--- config.mk ---
export PLATFORM = asap7
export DESIGN_NAME = alu_branch_sequencer
export DESIGN_NICKNAME = d
export VERILOG_FILES = /design/src/rtl/alu_branch_sequencer.sv
export SDC_FILE = /design/constraint.sdc
export NUM_CORES = 1
export LEC_CHECK = 0
export BUFFER_PORTS_ARGS = -buffer_cell BUFx3_ASAP7_75t_R
export CORE_MARGIN = 1
export CORE_UTILIZATION = 52
export CORNER = WC
export DETAILED_ROUTE_END_ITERATION = 10
export GPL_TIMING_DRIVEN = 1
export PLACE_DENSITY = 0.78
export SLEW_MARGIN = 25
export SYNTH_ARGS = -nofsm -noshare
export SYNTH_HDL_FRONTEND = slang
export SYNTH_SLANG_ARGS = --single-unit
--- constraint.sdc ---
# times in ps, capacitances in fF
create_clock -name clk -period 380 [get_ports clk]
set_input_delay 0 -clock clk [delete_from_list [all_inputs] [get_ports clk]]
set_output_delay 0 -clock clk [all_outputs]
set_load 5 [all_outputs]
--- src/rtl/alu_branch_sequencer.sv ---
// alu_branch_sequencer: fixed four-cycle fetch/decode/execute/writeback sequencer that
// drives a combinational 4-bit ALU from a 16-bit instruction ROM and a 4-entry regfile.
module alu_branch_sequencer #(
    parameter int unsigned PC_W   = 6,
    parameter int unsigned DATA_W = 4
) (
    input  logic              clk,
    input  logic              rst,
    input  logic              start,
    output logic [PC_W-1:0]   instr_addr,
    output logic              instr_rd,
    input  logic [15:0]       instr_data,
    output logic [DATA_W-1:0] alu_a,
    output logic [DATA_W-1:0] alu_b,
    output logic [2:0]        alu_op,
    input  logic [DATA_W-1:0] alu_result,
    input  logic              alu_zero,
    output logic              busy,
    output logic              halted,
    output logic [PC_W-1:0]   pc,
    input  logic [1:0]        dbg_sel,
    output logic [DATA_W-1:0] dbg_data
);
    localparam int unsigned INSTR_W    = 16;
    localparam int unsigned NREGS      = 4;
    localparam logic [2:0]  OP_SPECIAL = 3'b111;

    typedef enum logic [2:0] {
        S_IDLE,
        S_FETCH,
        S_DECODE,
        S_EXEC,
        S_WB,
        S_HALTED
    } state_t;

    state_t              state, state_n;
    logic [INSTR_W-1:0]  ir, ir_n;
    logic [PC_W-1:0]     pc_n;
    logic [DATA_W-1:0]   regs [NREGS];
    logic [DATA_W-1:0]   res_q;
    logic                zero_q;

    logic                instr_rd_n, busy_n, halted_n;
    logic [DATA_W-1:0]   alu_a_n, alu_b_n;
    logic [2:0]          alu_op_n;

    // Class of the latched instruction, used during writeback
    logic                ir_br;
    logic [2:0]          ir_op;
    logic [1:0]          ir_rd;
    logic                is_halt, is_ldi, is_alu, is_branch;
    logic                wr_en;
    logic [DATA_W-1:0]   wr_data;

    assign ir_br     = ir[15];
    assign ir_op     = ir[14:12];
    assign ir_rd     = ir[11:10];
    assign is_halt   = !ir_br && (ir_op == OP_SPECIAL);
    assign is_ldi    =  ir_br && (ir_op == OP_SPECIAL);
    assign is_alu    = !ir_br && (ir_op != OP_SPECIAL);
    assign is_branch =  ir_br && (ir_op != OP_SPECIAL);

    assign wr_en      = (state == S_WB) && (is_alu || is_ldi);
    assign wr_data    = is_ldi ? ir[DATA_W-1:0] : res_q;
    assign instr_addr = pc;
    assign dbg_data   = regs[dbg_sel];

    // State, pc, instruction and registered outputs
    always_ff @(posedge clk or posedge rst) begin
        if (rst) begin
            state    <= S_IDLE;
            pc       <= '0;
            ir       <= '0;
            res_q    <= '0;
            zero_q   <= 1'b0;
            instr_rd <= 1'b0;
            busy     <= 1'b0;
            halted   <= 1'b0;
            alu_a    <= '0;
            alu_b    <= '0;
            alu_op   <= '0;
        end else begin
            state    <= state_n;
            pc       <= pc_n;
            ir       <= ir_n;
            instr_rd <= instr_rd_n;
            busy     <= busy_n;
            halted   <= halted_n;
            alu_a    <= alu_a_n;
            alu_b    <= alu_b_n;
            alu_op   <= alu_op_n;
            if (state == S_EXEC) begin
                res_q  <= alu_result;
                zero_q <= alu_zero;
            end
        end
    end

    // Register file: only written in WB, cleared by reset (abandons any in-flight write)
    always_ff @(posedge clk or posedge rst) begin
        if (rst) begin
            for (int i = 0; i < NREGS; i++) begin
                regs[i] <= '0;
            end
        end else if (wr_en) begin
            regs[ir_rd] <= wr_data;
        end
    end

    // Next state, pc and next-cycle output values
    always_comb begin
        state_n    = state;
        pc_n       = pc;
        ir_n       = ir;
        instr_rd_n = 1'b0;
        busy_n     = 1'b0;
        halted_n   = 1'b0;
        alu_a_n    = '0;
        alu_b_n    = '0;
        alu_op_n   = '0;

        case (state)
            S_IDLE, S_HALTED: begin
                if (start) begin
                    state_n = S_FETCH;
                    pc_n    = '0;
                end
            end
            S_FETCH:  state_n = S_DECODE;
            S_DECODE: begin
                state_n = S_EXEC;
                ir_n    = instr_data;
            end
            S_EXEC:   state_n = S_WB;
            S_WB: begin
                if (is_halt) begin
                    state_n = S_HALTED;
                end else begin
                    state_n = S_FETCH;
                    pc_n    = (is_branch && zero_q) ? ir[PC_W-1:0] : pc + PC_W'(1);
                end
            end
            default:  state_n = S_IDLE;
        endcase

        instr_rd_n = (state_n == S_FETCH);
        busy_n     = state_n inside {S_FETCH, S_DECODE, S_EXEC, S_WB};
        halted_n   = (state_n == S_HALTED);

        // Operands are presented during EXEC only for instructions that use the ALU
        if ((state_n == S_EXEC) && (ir_n[14:12] != OP_SPECIAL)) begin
            alu_a_n  = regs[ir_n[9:8]];
            alu_b_n  = regs[ir_n[7:6]];
            alu_op_n = ir_n[14:12];
        end
    end

endmodule

## Word level (Yosys, flattened, before mapping)

Cells that the tools add are included.

| word-level totals | value |
|---|---|
| register bits | 60 |
| bits of input ports | 26 |
| logic and storage cells | 80 |

| operators by class | value |
|---|---|
| $add $sub $neg | 1 |
| order comparisons | 5 |
| equality and inequality tests | 15 |
| muxes and demuxes | 24 |
| bitwise gates (word level) | 4 |
| reductions and logical operators | 15 |

Operators with widths:

| operator | count |
|---|---|
| two-way mux 4 bit | 10 |
| binary-select mux 4 bit (select 2 bit) | 3 |
| two-way mux 6 bit | 3 |
| bitwise mux 16 bit | 1 |
| == test 3 bit (second input constant) | 5 |
| two-way mux 15 bit | 1 |
| case mux 3 bit (5 select lines) | 1 |
| == test 3 x 2 -> 1 bit (second input constant) | 4 |
| greater-or-equal comparator 3 bit (second input constant) | 4 |
| NOT 2 -> 3 bit | 4 |
| case mux 6 bit (2 select lines) | 1 |
| two-way mux 3 bit | 3 |
| demux 4 bit (select 2 bit) | 1 |
| logical AND 1 bit | 8 |
| adder 6 x 1 -> 6 bit (second input constant) | 1 |
| == test 3 x 1 -> 1 bit (second input constant) | 2 |
| inequality test 3 bit (second input constant) | 2 |
| inequality test 2 bit (second input constant) | 2 |
| nonzero test 4 bit | 1 |
| zero test 3 bit | 1 |
| < comparator 3 x 1 -> 1 bit (second input constant) | 1 |
| AND reduction 3 bit | 1 |
| nonzero test 2 bit | 1 |
| OR reduction 2 bit | 1 |
| 2 further kinds | 2 |

## Longest topological paths before layout

Gate-level depths: netlist of run 1.

| depth | value |
|---|---|
| depth in word-level cells | 7 |
| mapped depth | 9 |
| mapped depth without buffers | 6 |

## Worst setup path before layout of run 1

Ideal clock, no wire load.

| timing | value |
|---|---|
| path kind | register to register |
| start | reg ir[14] |
| end | reg pc[1] (netlist: instr_addr[1]) |
| library setup time | 39.8 ps |
| arrival | 355.3 ps |
| data required time | 340.2 ps |
| setup slack | -15.1 ps |
| stages on the path, launching flop included | 7 |
| period minus slack after synthesis | 395.1 ps |
| cell sequence | DFFASRHQNx1 -> OR3x2 -> OA211x2 -> OR3x1 -> BUFx6f -> AO21x1 -> OAI21x1 |

| between the ends | value |
|---|---|
| longest elaborated chain between the ends | 6 |

Ends and longest elaborated chain:

| item | line | source |
|---|---|---|
| from (decl) | 38 | `logic [INSTR_W-1:0] ir, ir_n;` |
| from (signal assigned) | 86 | `ir <= ir_n;` |
| inequality test 3 bit | 62 | `assign is_branch = ir_br && (ir_op != OP_SPECIAL);` |
| logical AND 1 bit | 62 |  |
| logical AND 1 bit | 141 | `pc_n = (is_branch && zero_q) ? ir[PC_W-1:0] : pc + PC_W'(1);` |
| two-way mux 6 bit | 141 |  |
| two-way mux 6 bit | 137 | `if (is_halt) begin` |
| case mux 6 bit (2 select lines) | 123 | `case (state)` |
| to (signal assigned) | 85 | `pc <= pc_n;` |
| to (decl) | 20 | `output logic [PC_W-1:0] pc,` |

Parallel ways exist; a longest one is shown, timed or not. The select of a mux whose other input is x is not followed.
A chain may end at the register's enable or synchronous reset.

## Final worst setup path of run 1

| timing | value |
|---|---|
| start | reg ir[13] |
| end | reg pc[5] (netlist: instr_addr[5]) |

The elaborated chain is that of the path after synthesis.

==> results of run 1 <==
[worst max path at each step]
| stage | from | endpoint | slack [ps] | cells past startpoint |
|---|---|---|---|---|
| 2_1_floorplan | ir[14]$_DFF_PP0_ | instr_addr[1]$_DFFE_PP0P_ | -15 | 6 |
| 3_3_place_gp | ir[14]$_DFF_PP0_ | instr_addr[4]$_DFFE_PP0P_ | 1 | 5 |
| 3_5_place_dp | state[1]$_DFF_PP0_ | alu_b[3]$_DFF_PP0_ | -4 | 6 |
| 4_1_cts | ir[13]$_DFF_PP0_ | instr_addr[4]$_DFFE_PP0P_ | -2 | 5 |
| 5_1_grt | ir[13]$_DFF_PP0_ | instr_addr[4]$_DFFE_PP0P_ | -14 | 5 |
| 6_report | ir[13]$_DFF_PP0_ | instr_addr[5]$_DFFE_PP0P_ | -3 | 5 |
[stage by stage]
step	cell area (µm²)	setup slack [ps]	setup TNS, ps	instances	hold WS, ps
6_report	63.8	-2.84	-8.09	608	9.37
4_1_cts	62.9	-1.73	-3.84	599	1.58
5_1_grt	63.8	-14.2	-109	608	0.0167
3_3_place_gp	56.5	0.953	0	522	28.2
2_1_floorplan	50.1	-14.8	-79.3	400	0.620
3_5_place_dp	56.5	-4.41	-23.8	522	28.1
[flip-flops by register name, indices dropped and copies added, names as in the netlist]
signal / count
regs: 16
ir: 14
instr_addr: 6
alu_a: 4
alu_b: 4
res_q: 4
alu_op: 3
state: 3
busy: 1
halted: 1
instr_rd: 1
zero_q: 1
[cell families (layout without fill, tap and decap cells)]
kind of cell,after synthesis,in the layout,synth area share [%]
compound gates,98,98,21.9
xor+xnor,3,3,1.01
buf+inv,75,213,10.2
flops,58,58,46.2
other cells,1,58,0.0918
simple gates,108,108,20.6
[per-layer routing]
metal  part of all wire, %  vias to the layer above  global-route usage [%]  routed length, µm
M7                       0                        -                       0                  0
M6                       0                        0                       0                  0
M5                     3.6                        0                    3.36                 36
M4                     8.8                       41                    2.59                 88
M3                      52                      233                    20.0                521
M2                      35                     2028                    20.8                354
M1                       -                     1457                       -                  -
[placed cells by master, fill, tap and decap left out, drive strengths merged, types with 9 or more instances in the layout]
master / synthesis / layout
AO21: 30 / 30
BUF: 30 / 168
OR3: 17 / 17
AND3: 11 / 11
NOR2: 28 / 28
DFFASRHQN: 58 / 58
TIEHI: 1 / 58
NAND2: 26 / 26
AO32: 9 / 9
AOI21: 12 / 12
AND2: 10 / 10
INV: 45 / 45
OA21: 31 / 31
[layout make-up]
cell class,instances,area [µm²],area share [%]
Clock buffer,15,1.69,2.65
Inverter,45,2.22,3.47
Multi-Input combinational cell,209,21.0,33.0
Sequential cell,58,22.0,34.5
Tap cell,70,2.04,3.20
Tie cell,58,2.54,3.98
Timing Repair Buffer,153,12.3,19.3
[worst max-delay path: stages, from the launching register on]
cell and delay, ps:
DFFASRHQNx1_ASAP7_75t_R 102, OR3x2_ASAP7_75t_R 63, OA211x2_ASAP7_75t_R 52, OR3x2_ASAP7_75t_R 71, OA21x2_ASAP7_75t_R 38, OAI22x1_ASAP7_75t_R 19
[cell usage after synthesis, drive strengths merged]
cell / n
TIEHI: 1
NAND2: 26
NOR3: 1
AO21: 30
OA31: 2
OR3: 17
OA211: 6
OAI22: 5
XNOR2: 1
XOR2: 2
AND2: 10
DFFASRHQN: 58
AND4: 7
OA21: 31
INV: 45
AO32: 9
BUF: 30
OR2: 5
AOI21: 12
OAI21: 3
NOR2: 28
OR4: 2
AND3: 11
OR5: 1
[power by group through the flow]
stage                     combinational [W]  clock, W  sequential [W]
after CTS                          0.000531  0.000109        0.000275
after global routing               0.000574  0.000115        0.000275
final                              0.000550  0.000109        0.000271
after global placement             0.000495         0        0.000278
after floorplan                    0.000414         0        0.000272
after detailed placement           0.000502         0        0.000279
[repair_timing]
action | 4_1_cts | 5_1_grt
setup endpoints to repair | 29 | 31
gates resized for setup | 9 | 5
hold endpoints to repair | 57 | 5
hold buffers | 60 | 2
setup buffers | 2 | 7
pin swaps | 3 | 11
==> impl_summary.md, run 1 <==
Power and ir drop
The analysis attributes to cell leakage a power of around 690 nW. The power density relative to cell area is about 15,000 mW/mm². The power after layout is around 0.00093 W.

The portion of total power attributed to sequential cells is between 20% and 30%. The proportion of total power due to net switching is between 40% and 50%. The share of power burned in combinational logic is 59.1%.

The worst-case IR drop observed on VDD is around 4200 µV. The total internal power is 0.000551 W. Per report_power, the clock group accounts for between 10% and 20% of the total. The net switching power of the design is 0.000378 W.

Synth
The number of distinct standard cells referenced by the synthesized netlist is 31. DFFASRHQNx1_ASAP7_75t_R takes more of the synthesized area than any other cell. In this run the biggest area consumer among cell types represents 46.2% of the synthesized area.

The number of storage elements in the synthesis netlist is 58. The portion of the post-synthesis area used by sequential elements is 46.2%. The total of warnings raised by yosys is 1. The cell count after synthesis came out at ~340. A synthesized cell averages between 0.1 and 0.15 µm². Summing every instance area after synthesis gives 47.6 µm².

By area the synthesized netlist is led by DFFASRHQNx1_ASAP7_75t_R, OA21x2_ASAP7_75t_R, AO21x1_ASAP7_75t_R.

Clock network
The library cell used as clock root buffer is BUFx2_ASAP7_75t_R. Clock latency on the worst-skew pair, taken at its later pin, is ~94 ps. TritonCTS built the clock tree.

The maximum number of buffers from clock root to sink is 2. The number of buffers inserted during clock tree synthesis is 9. The H-tree depth is 3. The total clock sinks is between 50 and 60. After clock tree synthesis, the clock-pin slew on the worst setup and hold paths is around 47 ps.

Timing
Static timing analysis puts the maximum clock frequency at between 2000 and 3000 MHz. The worst path uses 101% of the clock period. In the post-route analysis, the smallest setup slack over all paths is -2.84 ps.

The worst path in the final design needs a cycle of 383 ps, including I/O delays and setup. Setup violations remaining at the end of the flow were counted as 6. Setup repair after global routing could not meet its margin everywhere. The relative max-transition margin is about 45%. At the pin with the least slew margin, the transition time is ~180 ps.

The number of endpoints with negative hold slack in the final report came to 0. The clock arrives with between 8 and 9 ps of skew. The final-report max-slew violation count is 0.

Route
The routed length per instance is 1.65 µm. The total iterations of the first detailed-routing run is 4. The final layout contains routed wiring with a total length of roughly 1000 µm. The post-detailed-route via-to-cell ratio is 6.18. The detailed-route via count is 3,759. The first routing iteration left 80 violations. After detailed routing, the number of remaining DRC violations is 0. The detail route stage leaves a number of antenna-violating nets equal to 0.

Critical path
The arrival time at the worst endpoint is between 400 and 500 ps. The worst setup slack for register-to-register paths is -3 ps. In this run the critical register-to-register path is captured at instr_addr[5]$_DFFE_PP0P_. Of all nets on the critical path, the largest fanout is 7. The source of the worst register-to-register timing path is ir[13]$_DFF_PP0_. The worst setup path is captured at a flop.

STA classifies the critical path startpoint as a flop. The endpoint required time on the critical path is 437 ps. Counting cells, the worst reg-to-reg path comes to 5. The worst setup path is of the reg2reg kind.

Floorplan
The area of the die is about 130 µm². Pin placement for this block handled 56 I/O pins. The die is 11.6 µm wide. The standard-cell row count is 35.

For this configuration, the core starts out at a cell density of a little over half. The die extent in y is roughly 12 µm. The core region area is 89.8 µm².

Outcome
The final reports fail on negative setup slack. The flow ran to the end, but the final reports show violations.

Place
The number of buffer cells added on primary ports is 55. After legalization and detailed placement, the total HPWL measured slightly below 700 µm. The routability-driven placement congestion ratio is 0.563.

Layout
The number of filler instances in the final layout is 459. Cells with a size suffix above 1 make up 45.2% of the layout. The number of antenna repair diodes is 0. The final core utilization is a little over 70%. The total number of nets in the final design is between 500 and 600.

The area growth from synthesis to layout is 33.9%.

Worst hold path
The startpoint of the lowest-slack hold path is instr_data[4]. Counting instances, the worst hold path has a depth of 5. The sink of the worst hold path is ir[4]$_DFFE_PP0P_.

In this run the worst hold path is classified as in2reg.

GRT
Summed over all layers, the global routing overflow is 0. Across every metal layer, demand over resource in global routing totals 9.55%. The first global-routing pass estimated approximately 1600 µm of wire. The maximum number of pins on one net before global-route repair is 33. The number of global-route vias before repair is roughly 3,500.

Run
The number of max-cap violations is 0.
Note: power is estimated with default switching activity, not from simulation.
==> run 2, diff against run 1 <==
- CORE_UTILIZATION: 52 -> 53
- CTS_BUF_LIST: default -> BUFx8_ASAP7_75t_R
- PLACE_DENSITY: 0.78 -> default
- PLACE_DENSITY_LB_ADDON: default -> 0.05
==> run 2 against run 1 <==
Compared with the run above: the flow still finishes with violations (negative setup slack); register-to-register slack about the same; hold slack got worse by 8.6 ps; worst setup slack worse by 0.25 ps; clock skew down 3.5 ps; via count shrank 2.8%; routed wire length is 2.2% lower; sequential power rose by 2%; final cell count fell by 4.6%; design area is 1.5% lower; sequential share of layout area grew 0.54 points; power up 1.2%; core utilization grew 1.4 points; critical path type unchanged; critical endpoint is now alu_b[0]$_DFF_PP0_; largest cell class unchanged.
==> impl_summary.md, run 2 (synthesis results as in run 1) <==
Outcome
The run finished, with violations left. The final reports fail on negative setup slack.

GRT
The maximum number of pins on one net before global-route repair is 22. Summed over all layers, the global routing overflow is 0. The number of global-route vias before repair is 3,401. The wire length of the first global-routing pass is ~1600 µm. The global routing usage summed across all routing layers is 9.22%.

Route
After detailed routing, the number of remaining DRC violations is 0. For this run, the detailed router's first-pass iteration total came to 3. The routed length on M3 is 525 µm.

The routed length per instance is 1.69 µm. The post-detailed-route via-to-cell ratio is 6.30. The number of antenna-violating nets in the routed design is 0. After the first detailed-routing iteration, the DRC count stood at 66. For this block, wires on M2 add up to approximately 330 µm.

Summed over all nets, wire length on M4 after detailed routing comes to 83 µm. The wire length after detailed routing is 979 µm. The detailed-route via count is 3,653.

Timing
Across the routed clock network, the largest skew measured is 5.25 ps. Dividing the final minimum period by the clock period gives 101%. Setup repair after global routing could not meet its margin everywhere. The measured slew at the worst slew-check pin is 114 ps.

The final-report max-slew violation count is 0. Static timing analysis puts the maximum clock frequency at between 2000 and 3000 MHz. Once routing completed, OpenROAD measured the worst setup slack at -3.09 ps. The final-report setup violation count is 4.

In this run the tightest slew margin relative to its limit is between 60% and 70%. The time the final worst path needs with I/O delays and setup is ~380 ps. The number of endpoints with negative hold slack in the final report is 0.

Critical path
For the worst setup path, the data arrival time is 427 ps. The critical-path maximum fanout is 6. The kind of cell adding the most delay to the critical path is flip-flops. The combined buffer and inverter count along the critical path is 3.

The startpoint type of the worst setup path is a flop. By startpoint and endpoint, the worst setup path is classified as reg2reg. The cell with the largest stage delay on the worst path is DFFASRHQNx1_ASAP7_75t_R. The sort of element at the end of the critical path is a flop. The launching instance or port of the critical path is state[2]$_DFF_PP0_.

The endpoint required time on the critical path is about 420 ps. The worst register-to-register path begins at state[2]$_DFF_PP0_. The signal on the critical path passes through INVx4 -> BUFx6f -> OA31x2 -> NOR2x2 -> INVx5 -> NAND2x1 -> AO32x1. For this run, the slowest stage of the critical path takes 117 ps.

Power and ir drop
For this design the total switching power over the nets is 0.000376 W. The total internal power is 0.000565 W. The power density relative to cell area is 15,000 mW/mm².

The clock share of power is between 10% and 20%. The power after layout is 0.000941 W. The worst IR drop on VDD is 4570 µV. In this run the static leakage power is 700 nW.

Of the total power, combinational logic draws 56.0%. The proportion of total power due to net switching is 39.9%. Sequential cells burn 29.5% of the power.

Clock network
CTS placed an instance of BUFx8_ASAP7_75t_R at the clock tree root. The clock transition time at the flip-flop clock pins of the worst setup and hold paths is 21 ps. In this run, CTS created clock tree buffers numbering 9. TritonCTS built the clock tree. The H-tree depth is 3.

The clock latency on the worst-skew pair is approximately 75 ps. The maximum number of buffers from clock root to sink is 2. The tree built by TritonCTS fans out to between 50 and 60 sinks.

Layout
The final core utilization is between 70% and 80%. The register with the most flip-flops in the layout has 16 of them. Summing all multi-input logic gate instances after layout gives approximately 21 µm². The number of filler instances in the final layout is around 480.

The share of cells above drive strength 1 is 41.8%. In the layout the commonest cells are BUFx3_ASAP7_75t_R, DFFASRHQNx1_ASAP7_75t_R, TIEHIx1_ASAP7_75t_R. The register with the most flip-flops is regs.

Summing all flip-flop and latch instances after layout gives between 20 and 25 µm². Leaving out fill and tap cells, the most frequent cell in the layout is BUFx3_ASAP7_75t_R. The synthesis-to-layout area growth is 31.9%.

The total number of nets in the final design is 534. The non-filler instance count after layout is 580. The number of antenna repair diodes is 0.

Floorplan
In this run the vertical extent of the chip is around 11 µm. The initial standard-cell utilization of the core is a little over half. The number of placed I/O pins is 56.

The region available for standard cell placement spans between 80 and 90 µm². In this run the horizontal extent of the chip is roughly 11 µm. The standard-cell row count is 34. The area of the die is around 130 µm².

Run
Max-cap violations in this run came to 0.

Place
Routability-driven placement finished with a final weighted congestion of about 0.56. Prior to clock tree synthesis, the placed netlist has a worst setup slack of -8.01 ps. Input and output buffers added on the ports amount to 55. In this run, placement finished with an instance count of 524. The final HPWL from detailed placement is 709 µm.

Worst hold path
The path class of the tightest hold or removal check is in2reg. The worst hold path begins at start.
-- run 2: cell count changes in the layout (fill, tap and decap cells not counted), moves of 3 or more --
cell                before  now
BUFx3_ASAP7_75t_R       60   64
BUFx2_ASAP7_75t_R       99   56
BUFx10_ASAP7_75t_R       3    0
BUFx8_ASAP7_75t_R        2   12
-- run 2: area by class of cell --
type,count,area share (%)
timing repair buffer,127,17.4
multi-input combinational,209,33.3
tie,58,4.04
clock inverter,3,0.278
clock buffer,12,3.34
tap,68,3.16
sequential,58,35.0
inverter,45,3.53
-- run 2: repair_timing --
item	4_1_cts	5_1_grt
pin swaps	1	5
resized for setup	4	11
setup buffers	1	3
hold endpoints to repair	47	0
hold buffers	37	0
endpoints found under the setup margin	22	21
-- run 2: layer usage --
metal	part of all wire [%]	track usage (%)
M7	0	0
M6	0	0
M5	3.9	2.99
M4	8.5	2.89
M3	54	20.4
M2	34	18.5
-- run 2: stage by stage --
stage | area, µm² | setup TNS, ps | hold slack (ps)
after floorplan | 50.1 | -79.3 | 0.620
after global placement | 56.7 | -14.0 | 28.5
after detailed placement | 57.2 | -51.2 | 27.4
after CTS | 62.3 | -24.6 | 1.92
after global routing | 62.8 | -33.1 | 1.25
final | 62.8 | -10.8 | 0.786
-- run 2: power by group through the flow --
stage / clock network, W / logic (W) / registers (W)
4_1_cts: 0.000138 / 0.000514 / 0.000277
3_5_place_dp: 0 / 0.000504 / 0.000280
3_3_place_gp: 0 / 0.000497 / 0.000279
6_report: 0.000137 / 0.000527 / 0.000277
2_1_floorplan: 0 / 0.000414 / 0.000272
5_1_grt: 0.000143 / 0.000549 / 0.000281
-- run 2: worst paths after layout --
kind | end | slack [ps] | cells past startpoint
max in group asynchronous | state[1]$_DFF_PP0_ | 254 | 7
hold / removal | state[2]$_DFF_PP0_ | 0.8 | 4
setup reg to reg | alu_b[0]$_DFF_PP0_ | -3 | 7
setup / recovery | alu_b[0]$_DFF_PP0_ | -3 | 7
min in group asynchronous | alu_b[2]$_DFF_PP0_ | 17 | 5
hold reg to reg | instr_addr[5]$_DFFE_PP0P_ | 85 | 1
-- run 2: tightest hold or removal path, delay by kind of cell --
| kind | cells | cell delay (ps) |
|---|---|---|
| buffers and inverters | 1 | 22 |
| and+or+nand+nor | 1 | 26 |
| AOI/OAI and AO/OA | 2 | 47 |
==> run 3, diff against run 2 <==
- CORE_UTILIZATION: 53 -> 59
- clock period: 380 -> 400 ps (I/O delays scaled with it)
==> run 3 against run 2 <==
Compared with the run above: the run now ends clean; register-to-register slack improved by 12 ps; hold slack improved by 2.0 ps; critical path depth unchanged; design area decreased by 1.2%; core utilization increased by 8.2 points; power decreased by 5.5%; sequential power decreased by 5%; global-route usage increased by 1.0 points; clock skew decreased by 1.6 ps.
==> impl_summary.md, run 3 (synthesis results as in run 1) <==
Clock network
The clock passes through at most 2 buffers. The H-tree depth is 3. The number of buffers inserted during clock tree synthesis is 9.

TritonCTS built the clock tree. Clock tree synthesis found a total of a little under 60 sinks. Clock-pin slew was measured on the worst setup and hold paths at 21 ps. The root buffer cell chosen for the clock tree is BUFx8_ASAP7_75t_R. The clock latency on the worst-skew pair is around 73 ps.

Route
The number of antenna-violating nets in the routed design is 0. The number of DRC markers after the initial detailed-route iteration is ~120. Dividing the detail-routed wire length by the instance count gives approximately 1.7 µm. Dividing the detail-routed via count by the number of cells gives around 6.4.

The total iterations of the first detailed-routing run is 4. The detailed-route via count is between 3,000 and 4,000. For this run, design rule violations remaining after detail routing come to 0. The wire length after detailed routing is 991 µm.

Critical path
The path type of the worst setup path is reg2reg. The endpoint required time on the critical path is around 440 ps. The critical-path maximum fanout is 7. The startpoint type of the worst setup path is a flop. The sort of element at the end of the critical path is a flop. The worst-case reg-to-reg path depth is 7. The arrival time at the worst endpoint is around 430 ps.

Timing
Final hold analysis gives a worst-case slack of 2.82 ps. The fmax is between 2000 and 3000 MHz. Measured against its own limit, the worst slew margin works out to just under 60%. The worst path uses between 90% and 100% of the clock period.

Setup repair after global routing left no endpoint under its margin. The time the final worst path needs with I/O delays and setup is between 300 and 400 ps. The worst-case clock skew is between 3 and 4 ps. The measured slew at the worst slew-check pin is approximately 130 ps. The number of endpoints with negative hold slack in the final report is 0. The final-report setup violation count is 0. The final-report max-slew violation count was 0.

Outcome
The run finished with clean final reports.

Place
The routability-driven placement congestion ratio is ~0.6. The HPWL after detailed placement is roughly 720 µm. The number of buffer cells added on primary ports is 55.

The placed cell area is 56.4 µm².

Layout
The final instance area is approximately 62 µm². The synthesis-to-layout area growth is 30.3%. For this run, the post-layout net count is 526. The number of antenna repair diodes is 0. Cells with a size suffix above 1 make up about two fifths of the layout.

The number of filler instances in the final layout is 360. Leaving out fill and tap cells, the most frequent cells in the layout are DFFASRHQNx1_ASAP7_75t_R, TIEHIx1_ASAP7_75t_R, BUFx3_ASAP7_75t_R. The register with the most flip-flops is regs. The flip-flop count of the largest register after layout is 16.

GRT
The wire length of the first global-routing pass is approximately 1600 µm. The total overflow left after global routing is 0. The number of global-route vias before repair is ~3,500. The maximum number of pins on one net before global-route repair is 19. The global routing usage summed across all routing layers is 10.3%.

Floorplan
The floorplan step defined a die boundary enclosing 121 µm². The initial standard-cell utilization of the core is roughly three fifths. The floorplan has 32 rows. The die width is approximately 11 µm.

For this design the top-level I/O count stands at between 50 and 60. The die is between 10 and 15 µm tall. The core region area is about 77 µm².

Power and ir drop
For this design the static power due to leakage is 669 nW. Power spread over the standard cell area amounts to about 14,000 mW/mm². The power after layout is roughly 0.00089 W. Across the VDD grid, the largest voltage drop is 3950 µV.

Worst hold path
The depth of the worst hold-timing path is 4. The kind of path behind the tightest hold check is in2reg.

Run
The number of max-cap violations is 0.
==> run 3: cell types whose count changed in the layout (fill, tap and decap cells not counted), sizes merged <==
cell	change
BUF	-10
OA31	+2
INV	+1
==> run 3: timing repair <==
item / in CTS / in global routing
gates resized for setup: 2 / 6
hold buffers: 36 / 0
setup buffers: 1 / 0
hold endpoints to repair: 68 / 0
pin swaps: 1 / 1
gates cloned: 1 / 1
endpoints found under the setup margin: 9 / 17
==> run 3: worst max-delay path, stage by stage (launching register included) <==
cell and delay, ps:
DFFASRHQNx1_ASAP7_75t_R 92, BUFx3_ASAP7_75t_R 41, BUFx3_ASAP7_75t_R 41, OA31x2_ASAP7_75t_R 56, NOR2x2_ASAP7_75t_R 40, INVx5_ASAP7_75t_R 24, NAND2x1_ASAP7_75t_R 20, AO32x1_ASAP7_75t_R 44
==> run 3: layer usage <==
layer / vias up / wire, µm / track usage [%]
M1: 1397 / - / -
M2: 1926 / 330 / 21.2
M3: 253 / 525 / 22.4
M4: 45 / 97 / 2.91
M5: 0 / 37 / 3.57
M6: 0 / 0 / 0
M7: - / 0 / 0
==> run 3: metrics by stage <==
step	TNS [ps]	worst slack (ps)	utilization [%]	instances
2_1_floorplan	0	4.94	-	400
3_3_place_gp	0	1.75	72.5	511
3_5_place_dp	-7.86	-3.89	73.3	514
4_1_cts	0	0.400	80.2	568
5_1_grt	0	0.862	80.6	569
6_report	0	8.53	80.6	569
==> run 3: worst paths after layout <==
check                                               start                   endpoint  slack [ps]
worst max register to register         state[1]$_DFF_PP0_         alu_a[2]$_DFF_PP0_           9
worst min-delay path                       instr_data[13]        alu_op[1]$_DFF_PP0_           3
worst min register to register  instr_addr[5]$_DFFE_PP0P_  instr_addr[5]$_DFFE_PP0P_          83
worst max-delay path                   state[1]$_DFF_PP0_         alu_a[2]$_DFF_PP0_           9
min in group asynchronous                             rst       regs[11]$_DFFE_PP0P_          13
max in group asynchronous                             rst         zero_q$_DFFE_PP0P_         311
==> run 3: layout make-up <==
type                    count  area, µm²  area share (%)
clock buffers              12       2.10            3.38
inverters                  45       2.22            3.57
multi-input cells         211       21.3            34.3
flip-flops and latches     58       22.0            35.4
tie cells                  58       2.54            4.09
clock inverters             4      0.292           0.470
well taps                  64       1.87            3.01
repair buffers            117       9.78            15.8
==> run 3: power breakdown <==
part / internal (W) / switching (W)
Clock: 0.0000821 / 0.0000520
Combinational: 0.000236 / 0.000256
Sequential: 0.000209 / 0.0000540
Total: 0.000527 / 0.000362
